===== config.mk =====
export PLATFORM = asap7
export DESIGN_NAME = inv_loop_probe
export DESIGN_NICKNAME = d
export VERILOG_FILES = /design/src/rtl/inv_probe_pkg.sv /design/src/rtl/inv_loop_probe_sync2.sv /design/src/rtl/inv_loop_probe.sv
export SDC_FILE = /design/constraint.sdc
export NUM_CORES = 1
export LEC_CHECK = 0
export ABC_AREA = 1
export BUFFER_PORTS_ARGS = -buffer_cell BUFx2_ASAP7_75t_R
export CORE_UTILIZATION = 54
export CORNER = TC
export DETAILED_ROUTE_END_ITERATION = 16
export PLACE_DENSITY = 0.79
export SYNTH_ARGS = -nofsm -noshare
export SYNTH_HDL_FRONTEND = slang
export SYNTH_SLANG_ARGS = --single-unit

===== constraint.sdc =====
# times in ps, capacitances in fF
create_clock -name clk -period 310 [get_ports clk]
set_clock_uncertainty 10 [all_clocks]
set_input_delay 62 -clock clk [delete_from_list [all_inputs] [get_ports clk]]
set_output_delay 62 -clock clk [all_outputs]
set_load 0.5 [all_outputs]

===== src/rtl/inv_probe_pkg.sv =====
// Shared types and constants for the inverting-loop probe family.
// State encoding plus the fixed latency of a zero-delay loop.
package inv_probe_pkg;

  typedef enum logic [2:0] {
    ST_IDLE,
    ST_LAUNCH,
    ST_WAIT_RESP,
    ST_SETTLE,
    ST_DONE
  } probe_state_e;

  // Toggle edge plus two synchroniser flops: a direct inverter reads back as 3.
  localparam int ZERO_DELAY_OFFSET = 3;

endpackage


===== src/rtl/inv_loop_probe_sync2.sv =====
// Two-flop synchroniser for a single asynchronous bit, reset to 0.
// Shared by the probe blocks that sample signals from an element under test.
module sync2 (
  input  logic clk,
  input  logic rst_n,
  input  logic d_i,
  output logic q_o
);

  logic meta_q;
  logic sync_q;

  always_ff @(posedge clk or negedge rst_n) begin
    if (!rst_n) begin
      meta_q <= 1'b0;
      sync_q <= 1'b0;
    end else begin
      meta_q <= d_i;
      sync_q <= meta_q;
    end
  end

  assign q_o = sync_q;

endmodule


===== src/rtl/inv_loop_probe.sv =====
// Drives an inverting element, counts cycles until its inverted response returns,
// and reports last/min/max loop delay over a programmable number of edges.
module inv_loop_probe
  import inv_probe_pkg::*;
#(
  parameter int CNT_W   = 16,
  parameter int TIMEOUT = 1023,
  parameter int SETTLE  = 4
) (
  input  logic             clk,
  input  logic             rst_n,
  input  logic             start,
  input  logic [7:0]       n_meas,
  input  logic             resp,
  output logic             stim,
  output logic             busy,
  output logic             done,
  output logic             timeout_err,
  output logic             precheck_err,
  output logic [7:0]       meas_count,
  output logic [CNT_W-1:0] last_delay,
  output logic [CNT_W-1:0] min_delay,
  output logic [CNT_W-1:0] max_delay
);

  localparam int SET_W = (SETTLE < 2) ? 1 : $clog2(SETTLE + 1);
  localparam logic [CNT_W-1:0] TMO_LIMIT  = CNT_W'(TIMEOUT);
  localparam logic [SET_W-1:0] SET_RELOAD = SET_W'(SETTLE - 1);

  probe_state_e     state_q, state_d;
  logic             stim_q, stim_d;
  logic [7:0]       n_q, n_d;
  logic [CNT_W-1:0] cnt_q, cnt_d;
  logic [SET_W-1:0] set_q, set_d;
  logic             tmo_q, tmo_d;
  logic             pre_q, pre_d;
  logic [7:0]       meas_q, meas_d;
  logic [CNT_W-1:0] last_q, last_d;
  logic [CNT_W-1:0] min_q, min_d;
  logic [CNT_W-1:0] max_q, max_d;

  logic resp_s;
  logic resp_ok;

  sync2 u_sync (
    .clk   (clk),
    .rst_n (rst_n),
    .d_i   (resp),
    .q_o   (resp_s)
  );

  // The element is inverting, so a settled loop always reads back ~stim.
  assign resp_ok = (resp_s == ~stim_q);

  always_ff @(posedge clk or negedge rst_n) begin
    if (!rst_n) begin
      state_q <= ST_IDLE;
    end else begin
      state_q <= state_d;
    end
  end

  always_comb begin
    state_d = state_q;
    case (state_q)
      ST_IDLE: begin
        if (start) begin
          if (n_meas == 8'd0) begin
            state_d = ST_DONE;
          end else if (!resp_ok) begin
            state_d = ST_DONE;
          end else begin
            state_d = ST_LAUNCH;
          end
        end
      end
      ST_LAUNCH: state_d = ST_WAIT_RESP;
      ST_WAIT_RESP: begin
        if (resp_ok) begin
          state_d = ST_SETTLE;
        end else if (cnt_q == TMO_LIMIT) begin
          state_d = ST_DONE;
        end
      end
      ST_SETTLE: begin
        if (set_q == '0) begin
          state_d = (meas_q == n_q) ? ST_DONE : ST_LAUNCH;
        end
      end
      ST_DONE: state_d = ST_IDLE;
      default: state_d = ST_IDLE;
    endcase
  end

  always_comb begin
    stim_d = stim_q;
    n_d    = n_q;
    cnt_d  = cnt_q;
    set_d  = set_q;
    tmo_d  = tmo_q;
    pre_d  = pre_q;
    meas_d = meas_q;
    last_d = last_q;
    min_d  = min_q;
    max_d  = max_q;
    case (state_q)
      ST_IDLE: begin
        if (start) begin
          n_d    = n_meas;
          tmo_d  = 1'b0;
          pre_d  = 1'b0;
          meas_d = 8'd0;
          min_d  = '1;
          max_d  = '0;
          if ((n_meas != 8'd0) && !resp_ok) begin
            pre_d = 1'b1;
          end
        end
      end
      ST_LAUNCH: begin
        stim_d = ~stim_q;
        cnt_d  = CNT_W'(1);
      end
      ST_WAIT_RESP: begin
        // A response arriving on the timeout cycle still counts as a measurement.
        if (resp_ok) begin
          last_d = cnt_q;
          if (cnt_q < min_q) begin
            min_d = cnt_q;
          end
          if (cnt_q > max_q) begin
            max_d = cnt_q;
          end
          meas_d = meas_q + 8'd1;
          set_d  = SET_RELOAD;
        end else if (cnt_q == TMO_LIMIT) begin
          tmo_d = 1'b1;
        end else begin
          cnt_d = cnt_q + 1'b1;
        end
      end
      ST_SETTLE: begin
        if (set_q != '0) begin
          set_d = set_q - 1'b1;
        end
      end
      default: ;
    endcase
  end

  always_ff @(posedge clk or negedge rst_n) begin
    if (!rst_n) begin
      stim_q <= 1'b0;
      n_q    <= 8'd0;
      cnt_q  <= '0;
      set_q  <= '0;
      tmo_q  <= 1'b0;
      pre_q  <= 1'b0;
      meas_q <= 8'd0;
      last_q <= '0;
      min_q  <= '1;
      max_q  <= '0;
    end else begin
      stim_q <= stim_d;
      n_q    <= n_d;
      cnt_q  <= cnt_d;
      set_q  <= set_d;
      tmo_q  <= tmo_d;
      pre_q  <= pre_d;
      meas_q <= meas_d;
      last_q <= last_d;
      min_q  <= min_d;
      max_q  <= max_d;
    end
  end

  always_comb begin
    busy         = (state_q != ST_IDLE);
    done         = (state_q == ST_DONE);
    stim         = stim_q;
    timeout_err  = tmo_q;
    precheck_err = pre_q;
    meas_count   = meas_q;
    last_delay   = last_q;
    min_delay    = min_q;
    max_delay    = max_q;
  end

endmodule


After elaboration in Yosys (flattened, before gate mapping)
Cells that the tools add are included.

word-level totals
  bits in registers = 91
  bits of input ports = 12
  output and inout bits = 61
  logic and storage cells = 86

operators by class
  add/sub/neg operators = 3
  order comparisons = 2
  eq/ne operators = 17
  mux-type cells = 30
  bitwise gates (word level) = 1
  reductions and logical operators = 20

operator list
  operator                                          count
  2-to-1 mux 16 bit                                 8
  case mux 16 bit (2 select lines)                  3
  2-to-1 mux 3 bit                                  9
  inequality test 2 bit (second input constant)     9
  adder 16 x 1 -> 16 bit (second input constant)    1
  == test 16 x 10 -> 1 bit (second input constant)  1
  > comparator 16 bit                               1
  less-than comparator 16 bit                       1
  2-to-1 mux 8 bit                                  2
  case mux 8 bit (2 select lines)                   1
  case mux 3 bit (4 select lines)                   1
  AND reduction 3 bit                               4
  AND reduction 4 bit                               3
  adder 8 x 1 -> 8 bit (second input constant)      1
  == test 8 bit                                     1
  logical NOT 8 bit                                 1
  nonzero test 8 bit                                1
  == test 3 x 2 -> 1 bit (second input constant)    2
  logical NOT 3 bit                                 2
  case mux 3 bit (2 select lines)                   1
  nonzero test 2 bit                                3
  nonzero test 3 bit                                2
  2-to-1 mux 1 bit                                  4
  AND reduction 2 bit                               2
  9 further kinds                                   9

Depth between registers and ports, before layout
Gate-level depths: netlist of the first run.

  depth in word-level cells = 6
  depth in mapped cells = 15
  mapped depth without buffers = 12

Modules after synthesis
A second synthesis of the first run with hierarchy kept.

second synthesis, totals
  cell total of the unflattened synthesis = 680
  area, all modules = 91.781 µm²

modules (own cells, without submodules)
  module          instances  cells an instance  area an instance (µm²)  sequential area each (µm²)
  inv_loop_probe  1          675                90.833                  33.738
  sync2           1          5                  0.948                   0.758

Least setup slack after synthesis of the first run
No wires, ideal clock.

  kind = register to register
  start point = register cnt_q[5]
  end point = register max_q[6], in the netlist max_delay[6]
  arrival = 297.3 ps
  required time = 271.4 ps
  path slack = -26.0 ps
  cell stages (with the launch flop) = 14
  buffers on the path = 3
  period minus slack after synthesis = 336.0 ps
  cells stage by stage = DFFASRHQNx1 > BUFx6f > INVx2 > NOR2x1 > OR2x2 > NOR3x2 > INVx2 > NOR2x1 > AOI21x1 > BUFx6f > INVx2 > OAI21x1 > BUFx6f > OAI21x1

on the way
  word-level cells in the longest chain between the ends = 3

ends and longest elaborated chain
  what                                    RTL line               text
  start: declaration                      inv_loop_probe.sv:33   logic [CNT_W-1:0] cnt_q, cnt_d;
  start signal: assignment                inv_loop_probe.sv:166  cnt_q <= cnt_d;
  > comparator 16 bit                     inv_loop_probe.sv:131  if (cnt_q > max_q) begin
  inequality test 2 bit (no source line)  n/a
  AND reduction 4 bit (no source line)    n/a
  end signal: assignment                  inv_loop_probe.sv:173  max_q <= max_d;
  end: declaration                        inv_loop_probe.sv:40   logic [CNT_W-1:0] max_q, max_d;

Every way passes these cells.
A chain may end at the register's enable or synchronous reset.

Worst setup path after layout of the first run
  start point = register cnt_q[0]
  end point = register cnt_q[5]

on the way
  word-level cells in the longest chain between the ends = 4

ends and longest elaborated chain
  what                              RTL line               text
  adder 16 x 1 -> 16 bit            inv_loop_probe.sv:139  cnt_d = cnt_q + 1'b1;
  2-to-1 mux 16 bit                 inv_loop_probe.sv:136  end else if (cnt_q == TMO_LIMIT) begin
  2-to-1 mux 16 bit                 inv_loop_probe.sv:126  if (resp_ok) begin
  case mux 16 bit (2 select lines)  inv_loop_probe.sv:106  case (state_q)

Several ways; a longest one is shown, not always the timed one. The select of a mux whose other input is x is not followed.

==> results.yml, run 1 <==
drt:
  via_per_inst: 6.56
  wl_per_cell_um: 1.96
  drt_iter0_markers: 119
  wl_m4_um: 190
  wl_m2_um: 701
  firstDrtPassIters: 4
  wl_m3_um: 1110
  drc: 0
  drt_wl_total_um: 2060
  vias: 6912
  ant_nets: 0
synth:
  ys_warn_count: 1
  syn_inst: 668
  ys_seq_elements: 91
  ys_seq_area_share_pct: 37.9
  syn_area_um2: 90.9
  ys_types: 38
  syn_area_per_cell_um2: 0.136
sta:
  hold_viol_final: 0
  fin_ws_ps: -24.3
  setup-tns-final_ps: -825
  finalCritPeriodShare_pct: 108
  rsz0062_at_grt: "yes"
  fin_crit_ps: 334
  drv_slew: 0
  final-setup-viol-count: 48
  timing.fmax_ghz: 2.99
  tightest_slew_ps: 127
  slew_headroom_pct: 60.4
clocking:
  numCtsBuffers: 9
  clock_latency_ps: 68
  numClockSinks: 91
  cts_tree: "done"
  clockBufferDepth: 2
  cts_root_buf: "BUFx4"
  clk_pin_slew_ps: 31
  cts_max_level: 3
global_routing:
  grt_pass1_wl_um: 3140
  grt_pass1_vias: 6342
  grt_max_degree: 34
  grt_use_total_pct: 10.9
  overflow: 0
worst_setup_path:
  end_kind: "flop"
  crit_fanout: 6
  cp.required_ps: 349
  critPathArrivalTime_ps: 373
  r2r_cells: 9
  worstSetupPathType: "reg -> reg"
  cp-start-kind: "flop"
layout:
  area_growth_pct: 30.7
  final-seq-area_um2: 34.5
  fillers: 750
  stdcell_count: 1053
  multi_input_area_um2: 50.5
  drive_gt1_share_pct: 39.3
  n_antenna_cell: 0
  finish.net_count: 966
floorplan:
  core_area_um2: 164
  dieWidth_um: 15.0
  start_util_pct: 55.5
  die_h_um: 15.0
  ios: 73
  num_rows: 47
  dieArea_um2: 224
placed_design:
  dpl.hpwl_um: 1520
  place.gp.congestion: 0.613
  port-buffer-count: 72
  placed_cells: 1001
run:
  maxCapViolations: 0
pwr:
  leakagePower_nw: 106
  peakVddDrop_v: 0.00584
  totalPowerFinal_mw: 1.84
  power_density_nw_per_um2: 15500
worst_hold_path:
  worstHoldPathType: "in -> reg"
  min_path_cells: 2
outcome:
  violations: "setup timing"
  outcome: "finished, violations left"
## sequential cells by signal (all words and copies together) (netlist names)
signal,flops
u_sync.meta_q,1
precheck_err,1
state_q,3
cnt_q,16
n_q,8
meas_count,8
max_delay,16
u_sync.q_o,1
min_delay,16
stim,1
last_delay,16
timeout_err,1
set_q,3
## power by group
group / internal, mW / leakage (nW) / switching [mW]
Combinational: 0.504 / 89.5 / 0.684
Sequential: 0.377 / 14.2 / 0.0652
Clock: 0.0770 / 2.06 / 0.131
## per-layer routing
metal | track usage (%) | share of wire, % | vias up
M7 | 0 | 0 | -
M6 | 0 | 0 | 0
M5 | 3.11 | 2.8 | 0
M4 | 1.73 | 9.2 | 68
M3 | 24.2 | 54 | 477
M2 | 23.6 | 34 | 3821
M1 | - | - | 2546
## metrics by stage
stage | hold WS (ps) | area (um2) | worst slack, ps | util (%)
2_1_floorplan | 25.3 | 95.4 | -23.0 | -
3_3_place_gp | 37.5 | 110 | -13.1 | 67.3
3_5_place_dp | 39.0 | 110 | -18.6 | 67.3
4_1_cts | 0.220 | 116 | -16.3 | 70.7
5_1_grt | 1.23 | 119 | -31.8 | 72.5
6_report | 4.40 | 119 | -24.3 | 72.5
## area by class of cell
| class | instances | area share (%) |
|---|---|---|
| Clock buffer | 10 | 0.945 |
| Clock inverter | 6 | 0.650 |
| Inverter | 114 | 4.54 |
| Multi-Input combinational cell | 425 | 42.5 |
| Sequential cell | 91 | 29.0 |
| Tap cell | 94 | 2.31 |
| Tie cell | 91 | 3.35 |
| Timing Repair Buffer | 222 | 16.7 |
## Yosys cell counts
cell | instances | share of area [%]
BUFx6f | 10 | 1.6
XNOR2x2 | 8 | 1.4
BUFx3 | 7 | 0.67
INVx2 | 13 | 0.83
AOI22x1 | 2 | 0.32
OR4x1 | 4 | 0.45
AO32x1 | 3 | 0.38
OA21x2 | 13 | 1.5
NAND3x2 | 3 | 0.96
NAND2x2 | 1 | 0.16
OA211x2 | 2 | 0.26
AND2x2 | 14 | 1.3
BUFx2 | 14 | 1.1
OR5x1 | 1 | 0.13
BUFx12f | 1 | 0.29
AO21x1 | 34 | 3.3
INVx3 | 3 | 0.24
AND3x1 | 10 | 0.96
TIEHIx1 | 1 | 0.048
OAI21x1 | 59 | 7.6
INVx1 | 97 | 4.7
AND4x1 | 1 | 0.11
INVx4 | 1 | 0.096
XOR2x2 | 22 | 3.9
DFFASRHQNx1 | 91 | 38
NOR2x1 | 65 | 6.3
NOR3x2 | 2 | 0.64
XNOR2x1 | 2 | 0.38
AOI21x1 | 20 | 2.6
NAND3x1 | 33 | 5.8
NAND2x1 | 98 | 9.4
NOR2x2 | 3 | 0.48
OR2x2 | 2 | 0.19
AO22x1 | 3 | 0.43
NOR3x1 | 5 | 0.88
MAJx2 | 13 | 1.9
OR3x1 | 2 | 0.19
BUFx4f | 5 | 0.64
## path summary, 6_finish.rpt
| path | start | endpoint | slack, ps |
|---|---|---|---|
| min in group asynchronous | rst_n | cnt_q[6] | 14 |
| max in group asynchronous | rst_n | min_delay[15] | 165 |
| setup reg to reg | cnt_q[0] | cnt_q[5] | -24 |
| hold reg to reg | u_sync.meta_q | u_sync.q_o | 32 |
| hold / removal | n_meas[5] | n_q[5] | 4 |
| setup / recovery | cnt_q[0] | cnt_q[5] | -24 |
## critical path, cell delays in order (launching register included)
cell and delay [ps]:
DFFASRHQNx1 81, NOR2x2 28, NAND3x2 23, NOR3x2 21
NAND3x2 24, NOR3x1 22, OAI21x1 40, BUFx6f 34
NAND2x1 15, OAI21x1 10
## placed cells by master (no fill, tap or decap), drive strengths merged
cell       synthesis  layout
AOI21             20      20
NOR3               7       7
OR2                2       2
NAND3             36      36
OR4                4       4
AND2              14      14
OR3                2       2
OR5                1       1
OA21              13      13
MAJ               13      13
XOR2              22      22
OAI21             59      59
DFFASRHQN         91      91
NAND2             99      99
NOR2              68      68
AO21              34      34
AO32               3       3
TIEHI              1      91
AOI22              2       2
BUF               37     232
XNOR2             10      10
CKINVDC            0       1
INV              114     119
OA211              2       2
AND4               1       1
AND3              10      10
AO22               3       3
## kinds of logic after synthesis
family / count (synthesis) / synth area share [%]
simple gates: 244 / 28.0
compound gates: 136 / 16.3
xor+xnor: 32 / 5.68
other cells: 1 / 0.0481
fa+ha+maj: 13 / 1.88
buf+inv: 151 / 10.2
flops: 91 / 37.9
## what timing repair did
action | CTS | global route
pin swaps | 21 | 29
resized for setup | 22 | 25
gates cloned | 2 | 1
setup endpoints to repair | 49 | 59
hold endpoints to repair | 17 | 4
setup buffers | 17 | 10
hold buffers | 5 | 4
Note: power is estimated with default switching activity, not from simulation.
==> run 2, diff against run 1 <==
CELL_PAD_IN_SITES_DETAIL_PLACEMENT = 1   (was not set)
CELL_PAD_IN_SITES_GLOBAL_PLACEMENT = 1   (was not set)
CORE_UTILIZATION = 43   (was 54)
PLACE_DENSITY = not set   (was 0.79)
PLACE_DENSITY_LB_ADDON = 0.1   (was not set)
==> run 2 against run 1 <==
Compared with the run above: the run still ends with setup timing unresolved; via count fell by 2.6%; count of clock-buffer cells in the layout rose by 1; power fell by 2.5%; sequential share of layout area rose by 0.28 points; sequential cell count did not move; worst setup slack got worse by 1.5 ps; critical path depth rose by 1; final area fell by 0.94%; combinational power fell by 3%; non-clock buffer count fell by 7; hold slack improved by 3.7 ps; clock power fell by 2%; largest power group unchanged; highest routed layer unchanged.
==> results.yml, run 2 (synthesized netlist as in run 1, its figures left out) <==
outcome:
  outcome: "finished, violations left"
  violations: "setup timing"
global_routing:
  m3_usage_pct: 21.4
  grt_max_degree: 31
  grtUsagem4_pct: 1.97
  grt_use_total_pct: 9.79
  busiest_layer: "M2"
  grt_pass1_vias: 6605
  overflow: 0
  use_m2_pct: 21.9
  grt_pass1_wl_um: 3440
layout:
  final-seq-area_um2: 34.5
  finish.net_count: 960
  layout_common_cells: "98 x BUFx3, 93 x INVx1, 91 x DFFASRHQNx1, 91 x TIEHIx1, 85 x BUFx2"
  layout_commonest_cell: "BUFx3"
  fin_util_pct: 56.8
  area_growth_pct: 29.5
  stdcell_count: 1059
  multi_input_area_um2: 49.4
  n_antenna_cell: 0
  fillers: 1546
  drive_gt1_share_pct: 38.1
placed_design:
  dpl.hpwl_um: 1680
  placed_cells: 1011
  place.gp.congestion: 0.574
  port-buffer-count: 72
worst_setup_path:
  cp.required_ps: 349
  reg2reg_to: "max_delay[12]"
  reg2reg_slack_ps: -26
  cp-start-kind: "flop"
  worstSetupPathType: "reg -> reg"
  r2r_start: "cnt_q[7]"
  crit_fanout: 16
  r2r_cells: 10
  end_kind: "flop"
  critPathArrivalTime_ps: 375
clocking:
  clock_latency_ps: 67
  numCtsBuffers: 9
  clockBufferDepth: 2
  cts_max_level: 3
  numClockSinks: 91
  cts_tree: "done"
  cts_root_buf: "BUFx4"
  clk_pin_slew_ps: 29
floorplan:
  start_util_pct: 43.9
  dieArea_um2: 274
  die_h_um: 16.5
  ios: 73
  core_area_um2: 207
  num_rows: 53
  dieWidth_um: 16.5
drt:
  drc: 0
  firstDrtPassIters: 4
  drt_wl_total_um: 2200
  vias: 6729
  wl_per_cell_um: 2.07
  ant_nets: 0
  drt_iter0_markers: 98
  via_per_inst: 6.35
pwr:
  power_density_nw_per_um2: 15200
  peakVddDrop_v: 0.00462
  leakagePower_nw: 105
sta:
  finalCritPeriodShare_pct: 108
  timing.fmax_ghz: 2.98
  slew_headroom_pct: 78.1
  tightest_slew_ps: 70.1
  fin_ws_ps: -25.8
  drv_slew: 0
  final-setup-viol-count: 48
  setup-tns-final_ps: -827
  holdWs_ps: 8.13
  fin_crit_ps: 336
  rsz0062_at_grt: "yes"
  hold_viol_final: 0
worst_hold_path:
  worstHoldPathType: "in -> async"
run:
  maxCapViolations: 0
[run 2: cell types whose count changed in the layout (fill, tap and decap cells not counted), sizes merged]
cell and change:
INV +1, BUF -6, CKINVDC -1
[run 2: critical path: stages, from the launching register on]
cell         delay (ps)
DFFASRHQNx1          81
BUFx3                34
XNOR2x1              27
NAND3x2              23
NOR3x2               17
INVx2                12
NOR2x1               15
AOI21x1              23
BUFx10               39
NAND3x1              18
OAI21x1              10
[run 2: per-layer routing]
metal / vias up / wire length (um)
M1: 2539 / -
M2: 3847 / 854
M3: 288 / 1160
M4: 55 / 131
M5: 0 / 53
M6: 0 / 0
M7: - / 0
[run 2: how the worst max path moves through the flow]
stage / start / end / cells past startpoint
global route: cnt_q[7] / max_delay[14] / 10
floorplan: cnt_q[0] / cnt_q[10] / 10
CTS: cnt_q[7] / min_delay[0] / 12
detailed placement: cnt_q[7] / min_delay[10] / 11
finish: cnt_q[7] / max_delay[12] / 10
global placement: cnt_q[7] / max_delay[5] / 10
[run 2: cell type report]
cell class	instances	area share, %
flip-flops and latches	91	29.3
well taps	106	2.63
tie cells	91	3.38
inverters	114	4.61
multi-input cells	425	41.9
clock inverters	5	0.372
clock buffers	11	1.02
repair buffers	215	16.7
repair inverters	1	0.0619
[run 2: power by group]
group | switching (mW) | internal (mW)
clock network | 0.127 | 0.0769
registers | 0.0616 | 0.378
logic | 0.659 | 0.492
[run 2: through the flow]
| stage | worst slack (ps) | power [mW] | area (um2) |
|---|---|---|---|
| 2_1_floorplan | -23.0 | 1.24 | 95.4 |
| 3_3_place_gp | -15.0 | 1.50 | 111 |
| 3_5_place_dp | -19.5 | 1.51 | 111 |
| 4_1_cts | -19.9 | 1.76 | 115 |
| 5_1_grt | -32.3 | 1.87 | 118 |
| 6_report | -25.8 | 1.79 | 118 |
[run 2: repair_timing]
action / in CTS / in global routing
endpoints found under the setup margin: 50 / 53
resized for setup: 21 / 19
setup buffers: 13 / 4
gates cloned: 3 / 0
hold buffers: 6 / 7
hold endpoints to repair: 17 / 7
pin swaps: 33 / 31
